File: src/rtl/cpu_pkg.sv
// Shared encodings for the 4-bit processor: opcode prefixes, register indices
// and the immediate source code used by the instruction decoder and datapath.
package cpu_pkg;

   localparam int REG_EN_W = 9;

   // Opcode prefixes, matched against the top bits of the instruction word
   localparam logic       LOAD = 1'b0;
   localparam logic [1:0] MOVE = 2'b10;
   localparam logic [2:0] ALU  = 3'b110;
   localparam logic [3:0] JMP  = 4'b1110;
   localparam logic [3:0] JNZ  = 4'b1111;

   // Destination (reg_en bit) and source (source_sel) indices
   localparam int EN_X0   = 0;
   localparam int EN_X1   = 1;
   localparam int EN_Y0   = 2;
   localparam int EN_Y1   = 3;
   localparam int EN_OREG = 4;
   localparam int EN_M    = 5;
   localparam int EN_I    = 6;
   localparam int EN_DM   = 7;
   localparam int EN_R    = 8;

   localparam logic [3:0] SRC_X0  = 4'd0;
   localparam logic [3:0] SRC_X1  = 4'd1;
   localparam logic [3:0] SRC_Y0  = 4'd2;
   localparam logic [3:0] SRC_Y1  = 4'd3;
   localparam logic [3:0] SRC_R   = 4'd4;
   localparam logic [3:0] SRC_M   = 4'd5;
   localparam logic [3:0] SRC_I   = 4'd6;
   localparam logic [3:0] SRC_DM  = 4'd7;
   localparam logic [3:0] SRC_IMM = 4'd8;

endpackage

File: src/rtl/instruction_decoder.sv
// Zero-latency decoder for the 8-bit program word; owns the zero flag,
// the instruction register and a saturating taken-jump counter.
module instruction_decoder
   import cpu_pkg::*;
(
   input  logic                clk,
   input  logic                sync_reset,
   input  logic [7:0]          pm_data,
   input  logic                alu_out_eq_0,
   output logic                jmp,
   output logic                jmp_nz,
   output logic [3:0]          jmp_addr,
   output logic                dont_jmp,
   output logic [REG_EN_W-1:0] reg_en,
   output logic [3:0]          source_sel,
   output logic                x_sel,
   output logic                y_sel,
   output logic [2:0]          alu_func,
   output logic [7:0]          ir,
   output logic [7:0]          jmp_count,
   output logic [7:0]          from_ID
);

   logic valid;
   logic z_flag;
   logic gate;
   logic alu_dec;
   logic taken;

   // Outputs stay quiet during reset and the first cycle after it, while
   // program memory is still returning the word for address zero.
   assign gate     = valid & ~sync_reset;
   assign jmp_addr = pm_data[3:0];
   assign dont_jmp = z_flag;
   assign from_ID  = ir;

   always_comb begin
      reg_en     = '0;
      source_sel = '0;
      x_sel      = 1'b0;
      y_sel      = 1'b0;
      alu_func   = '0;
      jmp        = 1'b0;
      jmp_nz     = 1'b0;
      alu_dec    = 1'b0;
      if (gate) begin
         if (pm_data[7] == LOAD) begin
            reg_en[pm_data[6:4]] = 1'b1;
            source_sel           = SRC_IMM;
         end else if (pm_data[7:6] == MOVE) begin
            // A move onto itself is the NOP encoding
            if (pm_data[5:3] != pm_data[2:0])
               reg_en[pm_data[5:3]] = 1'b1;
            source_sel = {1'b0, pm_data[2:0]};
         end else if (pm_data[7:5] == ALU) begin
            reg_en[EN_R] = 1'b1;
            x_sel        = pm_data[4];
            y_sel        = pm_data[3];
            alu_func     = pm_data[2:0];
            alu_dec      = 1'b1;
         end else if (pm_data[7:4] == JMP) begin
            jmp = 1'b1;
         end else begin
            jmp_nz = 1'b1;
         end
      end
   end

   assign taken = jmp | (jmp_nz & ~z_flag);

   always_ff @(posedge clk) begin
      if (sync_reset) begin
         valid     <= 1'b0;
         z_flag    <= 1'b0;
         ir        <= '0;
         jmp_count <= '0;
      end else begin
         valid <= 1'b1;
         ir    <= pm_data;
         if (alu_dec)
            z_flag <= alu_out_eq_0;
         if (taken && jmp_count != 8'hFF)
            jmp_count <= jmp_count + 8'd1;
      end
   end

endmodule

File: config.mk
export PLATFORM = asap7
export DESIGN_NAME = instruction_decoder
export DESIGN_NICKNAME = d
export VERILOG_FILES = /design/src/rtl/cpu_pkg.sv /design/src/rtl/instruction_decoder.sv
export SDC_FILE = /design/constraint.sdc
export NUM_CORES = 1
export LEC_CHECK = 0
export BUFFER_PORTS_ARGS = -buffer_cell BUFx4_ASAP7_75t_R
export CORE_ASPECT_RATIO = 1.1
export CORE_MARGIN = 3
export CORE_UTILIZATION = 53
export CORNER = BC
export CTS_CLUSTER_SIZE = 8
export DETAILED_ROUTE_END_ITERATION = 8
export GPL_ROUTABILITY_DRIVEN = 0
export GPL_TIMING_DRIVEN = 0
export HOLD_SLACK_MARGIN = 10.0
export PLACE_DENSITY = 0.95
export SYNTH_ARGS = -nofsm -noshare
export SYNTH_HDL_FRONTEND = slang
export SYNTH_SLANG_ARGS = --single-unit
File: constraint.sdc
# times in ps, capacitances in fF
create_clock -name clk -period 390 [get_ports clk]
set_input_delay 78 -clock clk [delete_from_list [all_inputs] [get_ports clk]]
set_output_delay 78 -clock clk [all_outputs]
set_load 5 [all_outputs]
# Word level (Yosys, flattened, before mapping)
# Index checks and enable logic that the tools add are counted.
# totals
regBits	18
word_cells	61
in_bits	11
out_inout_bits	49
# classes
n_addsub	1
muxes	39
reduce_logical	3
n_lt_le_gt_ge	4
n_bitwise	5
n_eq_ne	5
# op_table
cell	n
$mux W1	26
$mux W9	2
$mux W8	2
$mux W3	5
$lt A3 B5 Y1 const B	2
$add A8 B1 Y8 const B	1
$mux W4	2
$ne A8 B8 Y1 const B	1
$demux W1 S3	2
$ge A3 B1 Y1 const B	2
$eq A4 B4 Y1 const B	1
$eq A3 B3 Y1 const B	1
$logic_and A1 B1 Y1	3
$ne A3 B3 Y1	1
$and A1 B1 Y1	2
$eq A2 B2 Y1 const B	1
$not A1 Y1	2
$or A1 B1 Y1	1

# Longest topological paths before layout
# Gate-level depths: netlist of run 1.
# logic_depth
ltp_word	9
mapped_depth	6
mapped_depth_nobuf	4

# Worst setup path before layout of run 1
# OpenSTA, ideal clock, no wires.
# synth_timing
kind	in2out
startpoint	input port pm_data[5]
endpoint	output port reg_en[3]
required_ps	312.0
arrival_time_ps	186.8
cell_stages	5
setup_slack_ps	125.2
cell_sequence	BUFx6f XOR2x1 OR3x2 AND3x1 AO32x1
# synth_via
elab_chain_cells	8
# synth_lines
element	line_no	rtl
from (decl)	instruction_decoder.sv:8	input logic [7:0] pm_data,
$lt A3 B5 Y1 (implied by the code) / $ge A3 B1 Y1 (equally long branches)	instruction_decoder.sv:53	reg_en[pm_data[5:3]] = 1'b1;
$logic_and A1 B1 Y1 (implied by the code)	instruction_decoder.sv:53	
$mux W1 (implied by the code)	instruction_decoder.sv:53	
$demux W1 S3	instruction_decoder.sv:53	
$mux W8	instruction_decoder.sv:52	if (pm_data[5:3] != pm_data[2:0])
$mux W8	instruction_decoder.sv:50	end else if (pm_data[7:6] == MOVE) begin
$mux W9 *	instruction_decoder.sv:47	if (pm_data[7] == LOAD) begin
$mux W9 *	instruction_decoder.sv:46	if (gate) begin
to (decl)	instruction_decoder.sv:14	output logic [REG_EN_W-1:0] reg_en,
# Mark *: on every way between the ends. The rest lies on a longest branch, timed or not.

# Worst setup path in the final report of run 1
# layout_timing
startpoint	input port pm_data[3]
endpoint	output port reg_en[3]
# layout_via
elab_chain_cells	8
# layout_lines
element	line_no
$lt A3 B5 Y1 (implied by the code) / $ge A3 B1 Y1 (equally long branches)	instruction_decoder.sv:53
$logic_and A1 B1 Y1 (implied by the code)	instruction_decoder.sv:53
$mux W1 (implied by the code)	instruction_decoder.sv:53
$demux W1 S3	instruction_decoder.sv:53
$mux W8 *	instruction_decoder.sv:52
$mux W8 *	instruction_decoder.sv:50
$mux W9 *	instruction_decoder.sv:47
$mux W9 *	instruction_decoder.sv:46
# Marked as above.

==> flow_metrics.env, run 1 <==
export IMPL_status="completed"
export IMPL_placement_cell_area_um2=25.1
export IMPL_power_total_w=0.000158
export IMPL_slew_viol_final=0
export IMPL_wl_per_cell_um=2.06
export IMPL_critPathArrivalTime_ps=212
export IMPL_layout_filler_cells=157
export IMPL_number_of_nets_at_the_end_of_the_flow=230
export IMPL_die_x_um=11.6
export IMPL_report_final_setup_viol=0
export IMPL_cap_violations=0
export IMPL_setup_reg_to_reg_worst_slack_ps=225
export IMPL_pre_cts_slack_ps=102
export IMPL_yosysTopAreaCell="DFFHQNx1"
export IMPL_period_share_pct=74.2
export IMPL_postSynth_asyncResetShare_pct=0
export IMPL_synth_area_um2=18.2
export IMPL_grtUsageTotal_pct=4.42
export IMPL_hold_viol_final=0
export IMPL_netlist_cell_type_count=32
export IMPL_io_pins=60
export IMPL_tns_ps=0
export IMPL_worstRegToRegCells=4
export IMPL_clock_sinks=18
export IMPL_layout_cell_area_non_filler_um2=25.4
export IMPL_post_synth_cell_area_avg_um2=0.115
export IMPL_synth_most_common_cell="INVx1"
export IMPL_floorplan_die_height_um=12.1
export IMPL_tritoncts_clock_tree="done"
export IMPL_synth_area_leaders="DFFHQNx1 (29%), AND2x2 (11%), BUFx2 (6.4%), AND3x1 (5.8%), INVx1 (5.8%)"
export IMPL_multi_input_area_um2=9.89
export IMPL_final_critical_path_setup_slack_ps=100
export IMPL_synth_seq_cells=18
export IMPL_synth_seq_area_share_pct=28.9
export IMPL_synthCells=158
export IMPL_max_vdd_ir_drop_mv=4.69
export IMPL_clockBufferDepth=2
export IMPL_number_of_buffers_inserted_for_hold_repair_after_clock_tree_synthesis=0
export IMPL_synth_top_cells_by_count="INVx1 (24), AND2x2 (23), DFFHQNx1 (18)"
export IMPL_final_antenna_net_count=0
export IMPL_finalClockSkew_ps=1.46
export IMPL_timing_worst_setup_path_type="in2out"
export IMPL_vias=1616
export IMPL_cts_resized_gates=0
export IMPL_grt_max_degree=11
export IMPL_drt_iter0_drc=38
export IMPL_routed_via_density=6.22
export IMPL_critical_path_endpoint_type="output port"
export IMPL_globalRoute_totalOverflow=0
export IMPL_setup_worst_path_start="pm_data[3]"
export IMPL_layout_area_overhead_vs_synth_pct=40.1
export IMPL_post_cts_repair_setup_buffers=0
export IMPL_finalWorstPathRequiredPeriod_ps=290
export IMPL_cts_root_buffer="BUFx2"
export IMPL_worstMarginPinSlew_ps=44.6
export IMPL_pwr_density_cell_nw_per_um2=6200
export IMPL_synthDominantCellAreaShare_pct=28.9
export IMPL_antennaDiodeCount=0
export IMPL_wire_length_of_the_first_global_routing_pass_um=810
export IMPL_first_global_vias=1503
export IMPL_worstHoldPathCells=1
export IMPL_core_area_um2=31.2
export IMPL_drive_gt1_share_pct=58.7
export IMPL_seq_area_um2=5.25
export IMPL_classification_of_the_worst_slack_hold_path="reg2reg"
export IMPL_core_rowCount=21
export IMPL_synth_ff_type="DFFHQNx1"
export IMPL_fmax_achieved_mhz=3450
export IMPL_clock_latency_ps=33
export IMPL_r2r_start="jmp_count[1]"
export IMPL_htree_levels=1
export IMPL_io_buffer_count=56
export IMPL_critical_path_peak_fanout=8
export IMPL_numCtsBuffers=3
export IMPL_slew_limit_headroom_pct=86.1
export IMPL_timing_critical_path_required_ps=312
export IMPL_firstDrtPassIters=2
export IMPL_synth_net_count=169
export IMPL_floorplan_initialDensity_pct=58.1
export IMPL_totalWireLength_um=535
export IMPL_worst_hold_slack_ps=45.9
export IMPL_crit_path_start_kind="input pin"
export IMPL_place_detailed_hpwl_um=472
export IMPL_drc_errors=0
export IMPL_leakage_nw=17.3
export IMPL_hold_start="jmp_count[4]"
export IMPL_cts_clk_slew_worst_paths_ps=24
export IMPL_synth_warnings=1
export IMPL_dieArea_um2=141
export IMPL_setup_repair_after_global_routing_missed_its_margin="false"
==> report_power, final <==
group	internal, W	switching, W
Sequential	0.0000703	0.000000970
Combinational	0.0000222	0.0000245
Clock	0.0000166	0.0000229
==> per-stage QoR <==
step,cells,utilization (%)
floorplan,158,-
global placement,256,80.3
detailed placement,256,80.3
CTS,260,81.4
global route,260,81.4
finish,260,81.4
==> path summary, 6_finish.rpt <==
| check | end |
|---|---|
| max | reg_en[3] |
| min | jmp_count[4] |
| max reg2reg | jmp_count[5] |
| min reg2reg | jmp_count[4] |
==> cell type report <==
class | instances | share of cell area (%)
Timing Repair Buffer | 56 | 22.5
Tap cell | 42 | 4.82
Sequential cell | 18 | 20.6
Inverter | 26 | 4.64
Buffer | 21 | 7.22
Multi-Input combinational cell | 93 | 38.9
Clock buffer | 4 | 1.32
==> placed cells by master, fill, tap and decap left out, types with 3 or more instances in the layout <==
cell type,synthesis,final
BUFx4,0,56
INVx1,24,24
AND2x2,23,23
BUFx2,16,19
DFFHQNx1,18,18
AND3x1,12,12
NOR2x1,7,7
AND4x1,5,5
OR4x1,5,5
BUFx6f,4,4
OA21x2,4,4
OA211x2,4,4
AO32x1,3,3
AND5x1,3,3
OR5x1,3,3
OR2x2,3,3
OAI21x1,3,3
==> kinds of logic (layout without fill, tap and decap cells) <==
kind of cell / Yosys count / count (layout) / share of synthesized area (%)
simple gates: 70 / 70 / 37.5
buf+inv: 47 / 107 / 16.6
compound gates: 20 / 20 / 14.2
flops: 18 / 18 / 28.9
xor+xnor: 3 / 3 / 2.73
==> state kept, by name (all words and copies together), names as in the netlist <==
signal / count
dont_jmp: 1
jmp_count: 8
valid: 1
from_ID: 8
==> worst max-delay path, cell delays in order <==
cell    delay, ps
BUFx4          20
XOR2x2         20
OR3x2          29
AND3x1         17
AO32x1         23
BUFx4          22
==> layer usage <==
layer | share of wire (%) | routed length [um] | track usage [%]
M2 | 34 | 181 | 8.62
M3 | 44 | 237 | 8.28
M4 | 15 | 78 | 3.08
M5 | 7.1 | 38 | 1.72
M6 | 0 | 0 | 0
M7 | 0 | 0 | 0
No activity file was read; power rests on OpenSTA's default activity.
==> run 2: changes to the inputs <==
Settings changed: CORE_UTILIZATION 53 to 44, PLACE_DENSITY 0.95 to 0.87.
Clock period 390 ps to 230 ps, I/O delays scaled along.
==> flow_metrics.env, run 2 (synthesis results as in run 1) <==
export IMPL_place_detailed_hpwl_um=443
export IMPL_leakage_nw=17.6
export IMPL_pwr_density_cell_nw_per_um2=10400
export IMPL_timing_worst_setup_path_type="reg2out"
export IMPL_switchingPower_w=0.0000824
export IMPL_setup_reg_to_reg_worst_slack_ps=68
export IMPL_seqPwrFrac_pct=45.1
export IMPL_io_pins=60
export IMPL_htree_levels=1
export IMPL_slew_limit_headroom_pct=86.5
export IMPL_final_common_cell="BUFx4"
export IMPL_numCtsBuffers=3
export IMPL_tritoncts_clock_tree="done"
export IMPL_min_delay_worst_endpoint="from_ID[6]"
export IMPL_tns_ps=0
export IMPL_floorplan_initialDensity_pct=46.3
export IMPL_drc_errors=0
export IMPL_r2r_start="jmp_count[1]"
export IMPL_clock_group_share_of_total_power_pct=25.0
export IMPL_clock_sinks=18
export IMPL_drt_iter0_drc=39
export IMPL_cts_root_buffer="BUFx2"
export IMPL_status="completed"
export IMPL_final_critical_path_setup_slack_ps=4.66
export IMPL_worstHoldPathCells=2
export IMPL_io_buffer_count=56
export IMPL_wire_length_of_the_first_global_routing_pass_um=792
export IMPL_cap_violations=0
export IMPL_hold_start="pm_data[6]"
export IMPL_numPlacedInstances=262
export IMPL_cpLargestDelayFamily="flip-flops"
export IMPL_die_x_um=12.1
export IMPL_finalClockSkew_ps=2.65
export IMPL_first_global_vias=1470
export IMPL_critPathArrivalTime_ps=179
export IMPL_core_rowCount=24
export IMPL_worstRegToRegCells=4
export IMPL_max_vdd_ir_drop_mv=2.41
export IMPL_drive_gt1_share_pct=59.2
export IMPL_core_area_um2=39.2
export IMPL_worstMarginPinSlew_ps=43.1
export IMPL_hold_viol_final=0
export IMPL_report_final_setup_viol=0
export IMPL_antennaDiodeCount=0
export IMPL_dieArea_um2=154
export IMPL_final_antenna_net_count=0
export IMPL_fmax_achieved_mhz=4440
export IMPL_finalWorstPathRequiredPeriod_ps=225
export IMPL_pwr_share_comb_pct=29.8
export IMPL_vias=1611
export IMPL_globalRoute_totalOverflow=0
export IMPL_layout_area_overhead_vs_synth_pct=42.3
export IMPL_critical_path_cell_chain="NOR2x1 > BUFx3 > AND3x1 > AO32x1 > BUFx4"
export IMPL_firstDrtPassIters=3
export IMPL_pre_cts_slack_ps=6.40
export IMPL_period_share_pct=98.0
export IMPL_post_layout_nonfiller_instances=266
export IMPL_classification_of_the_worst_slack_hold_path="in2reg"
export IMPL_crit_path_start_kind="register"
export IMPL_setup_repair_after_global_routing_missed_its_margin="true"
export IMPL_wl_per_cell_um=1.98
export IMPL_cts_clk_slew_worst_paths_ps=24
export IMPL_most_common_layout_cells="BUFx4 (49), INVx1 (24), AND2x2 (23), BUFx2 (18), DFFHQNx1 (18)"
export IMPL_timing_critical_path_required_ps=184
export IMPL_floorplan_die_height_um=12.7
export IMPL_clockBufferDepth=2
export IMPL_critical_path_endpoint_type="output port"
export IMPL_p_sw_share_pct=30.7
export IMPL_grtUsageTotal_pct=3.99
export IMPL_internal_power_w=0.000186
export IMPL_routed_via_density=6.06
export IMPL_cp_buffers_inverters=2
export IMPL_clock_latency_ps=34
export IMPL_slew_viol_final=0
export IMPL_worst_hold_slack_ps=26.1
export IMPL_critical_path_peak_fanout=10
export IMPL_rr_endpoint="jmp_count[5]"
export IMPL_crit_slowest_cell="DFFHQNx1"
export IMPL_totalWireLength_um=526
export IMPL_crit_path_max_incr_delay_ps=51
export IMPL_number_of_nets_at_the_end_of_the_flow=230
export IMPL_grt_max_degree=11
## run 2: routing by layer
metal	wire [um]	global-route usage [%]
M2	153	6.60
M4	72	2.65
M5	72	3.52
M3	227	7.12
M7	0	0
M6	0	0
## run 2: worst max-delay path by stage
stage                    start        end  slack, ps  cells after the start
detailed placement  pm_data[4]  reg_en[5]          6                      6
global placement    pm_data[3]  reg_en[3]          7                      6
floorplan           pm_data[5]  reg_en[3]         29                      5
finish                   valid  reg_en[3]          5                      5
global route             valid  reg_en[3]       -0.9                      5
CTS                      valid  reg_en[0]          2                      5
## run 2: area by class of cell
cell class / count / area, um^2
Buffer: 20 / 1.76
Clock buffer: 4 / 0.335
Fill cell: 214 / 13.4
Inverter: 26 / 1.18
Multi-Input combinational cell: 93 / 10.0
Sequential cell: 18 / 5.25
Tap cell: 48 / 1.40
Timing Repair Buffer: 57 / 5.90
## run 2: what timing repair did
action	CTS	global route
hold buffers	0	0
endpoints found under the setup margin	6	3
pin swaps	2	0
setup buffers	1	0
resized for setup	7	3
## run 2: through the flow
stage	area [um^2]	util (%)	total power, W
2_1_floorplan	18.2	-	0.000177
3_3_place_gp	25.3	64.5	0.000205
3_5_place_dp	25.3	64.5	0.000205
4_1_cts	25.7	65.6	0.000269
5_1_grt	25.8	65.9	0.000275
6_report	25.8	65.9	0.000268
## run 2: power groups by stage
stage	logic, W	registers, W	clock network [W]
4_1_cts	0.0000804	0.000121	0.0000677
3_5_place_dp	0.0000797	0.000125	0
6_report	0.0000800	0.000121	0.0000671
2_1_floorplan	0.0000522	0.000125	0
3_3_place_gp	0.0000793	0.000125	0
5_1_grt	0.0000832	0.000121	0.0000708
==> run 3: changes to the inputs <==
Settings changed: BUFFER_PORTS_ARGS -buffer_cell BUFx4_ASAP7_75t_R to -buffer_cell BUFx2_ASAP7_75t_R.
==> flow_metrics.env, run 3 (synthesis results as in run 1) <==
export IMPL_multi_input_area_um2=10.2
export IMPL_finalWorstPathRequiredPeriod_ps=225
export IMPL_seq_area_um2=5.25
export IMPL_vias=1582
export IMPL_numPlacedInstances=262
export IMPL_routed_via_density=5.93
export IMPL_report_final_setup_viol=0
export IMPL_final_common_cell="BUFx2"
export IMPL_first_global_vias=1477
export IMPL_most_common_layout_cells="BUFx2 (69), INVx1 (24), AND2x2 (18), DFFHQNx1 (18), AND3x1 (12)"
export IMPL_setup_repair_after_global_routing_missed_its_margin="true"
export IMPL_tns_ps=0
export IMPL_core_rowCount=24
export IMPL_slew_limit_headroom_pct=86.8
export IMPL_final_antenna_net_count=0
export IMPL_p_sw_share_pct=31.6
export IMPL_core_area_um2=39.2
export IMPL_seqPwrFrac_pct=46.3
export IMPL_tritoncts_clock_tree="done"
export IMPL_slew_viol_final=0
export IMPL_status="completed"
export IMPL_finalClockSkew_ps=2.16
export IMPL_final_critical_path_setup_slack_ps=4.69
export IMPL_number_of_nets_at_the_end_of_the_flow=231
export IMPL_clock_group_share_of_total_power_pct=25.6
export IMPL_htree_levels=1
export IMPL_totalWireLength_um=527
export IMPL_post_layout_nonfiller_instances=267
export IMPL_clock_latency_ps=34
export IMPL_worst_hold_slack_ps=25.1
export IMPL_clock_sinks=18
export IMPL_grtUsageTotal_pct=3.96
export IMPL_internal_power_w=0.000179
export IMPL_timing_critical_path_required_ps=184
export IMPL_floorplan_die_height_um=12.7
export IMPL_cap_violations=0
export IMPL_io_buffer_count=56
export IMPL_floorplan_initialDensity_pct=46.3
export IMPL_max_vdd_ir_drop_mv=1.91
export IMPL_fmax_achieved_mhz=4440
export IMPL_pre_cts_slack_ps=9.10
export IMPL_cts_root_buffer="BUFx2"
export IMPL_die_x_um=12.1
export IMPL_globalRoute_totalOverflow=0
export IMPL_pwr_density_cell_nw_per_um2=10500
export IMPL_crit_path_start_kind="register"
export IMPL_place_detailed_hpwl_um=441
export IMPL_number_of_buffers_inserted_for_hold_repair_after_clock_tree_synthesis=0
export IMPL_drt_iter0_drc=83
export IMPL_cts_clk_slew_worst_paths_ps=24
export IMPL_io_pins=60
export IMPL_critical_path_peak_fanout=7
export IMPL_timing_worst_setup_path_type="reg2out"
export IMPL_grt_max_degree=11
export IMPL_clockBufferDepth=2
export IMPL_leakage_nw=16.8
export IMPL_firstDrtPassIters=3
export IMPL_dieArea_um2=154
export IMPL_layout_filler_cells=224
export IMPL_pwr_share_comb_pct=28.2
export IMPL_wl_per_cell_um=1.97
export IMPL_numCtsBuffers=3
export IMPL_layout_area_overhead_vs_synth_pct=36.9
export IMPL_classification_of_the_worst_slack_hold_path="in2reg"
export IMPL_critical_path_endpoint_type="output port"
export IMPL_critPathArrivalTime_ps=179
export IMPL_worstMarginPinSlew_ps=42.2
export IMPL_hold_viol_final=0
export IMPL_wire_length_of_the_first_global_routing_pass_um=775
export IMPL_antennaDiodeCount=0
export IMPL_switchingPower_w=0.0000825
export IMPL_period_share_pct=98.0
export IMPL_drive_gt1_share_pct=58.9
export IMPL_drc_errors=0
-- run 3: cell count changes in the layout (fill, tap and decap cells not counted), sizes merged --
| cell | delta |
|---|---|
| BUF | +1 |
-- run 3: per-layer routing --
metal  wire length (um)  part of all wire, %  global-route usage [%]
M2                  156                   30                    6.43
M3                  237                   45                    7.37
M4                   67                   13                    2.47
M5                   66                   13                    3.39
M6                    0                    0                       0
M7                    0                    0                       0
-- run 3: through the flow --
step           power, W  instance area [um^2]  util, %
5_1_grt        0.000268                  24.8     63.4
4_1_cts        0.000260                  24.0     61.3
2_1_floorplan  0.000177                  18.2        -
6_report       0.000261                  24.8     63.4
3_5_place_dp   0.000198                  23.6     60.3
3_3_place_gp   0.000197                  23.6     60.3
-- run 3: worst max-delay path, cell delays in order (launching register included) --
cell and delay (ps):
DFFHQNx1 50, NOR2x1 13, AND2x2 17, AND3x1 20, BUFx6f 16, AND2x4 15, BUFx6f 13
-- run 3: path summary, 6_finish.rpt --
path              slack (ps)          from            to  cells past startpoint
hold reg to reg           46  jmp_count[4]  jmp_count[4]                      1
setup / recovery           5         valid   alu_func[2]                      6
hold / removal            25    pm_data[6]    from_ID[6]                      2
setup reg to reg          67  jmp_count[1]  jmp_count[5]                      4
-- run 3: cell type report --
type	instances	share of cell area (%)
clock buffers	4	1.35
flip-flops and latches	18	21.1
repair buffers	57	18.5
inverters	26	4.75
plain buffers	21	7.63
well taps	48	5.63
multi-input cells	93	41.0
-- run 3: power by group through the flow --
stage / Combinational, W / Sequential (W) / Clock, W
finish: 0.0000736 / 0.000121 / 0.0000668
global route: 0.0000768 / 0.000121 / 0.0000704
CTS: 0.0000723 / 0.000121 / 0.0000666
detailed placement: 0.0000721 / 0.000125 / 0
global placement: 0.0000716 / 0.000125 / 0
floorplan: 0.0000522 / 0.000125 / 0
-- run 3: repair_timing --
item | in CTS | in global routing
resized for setup | 5 | 19
pin swaps | 1 | 2
setup buffers | 0 | 1
endpoints found under the setup margin | 6 | 7
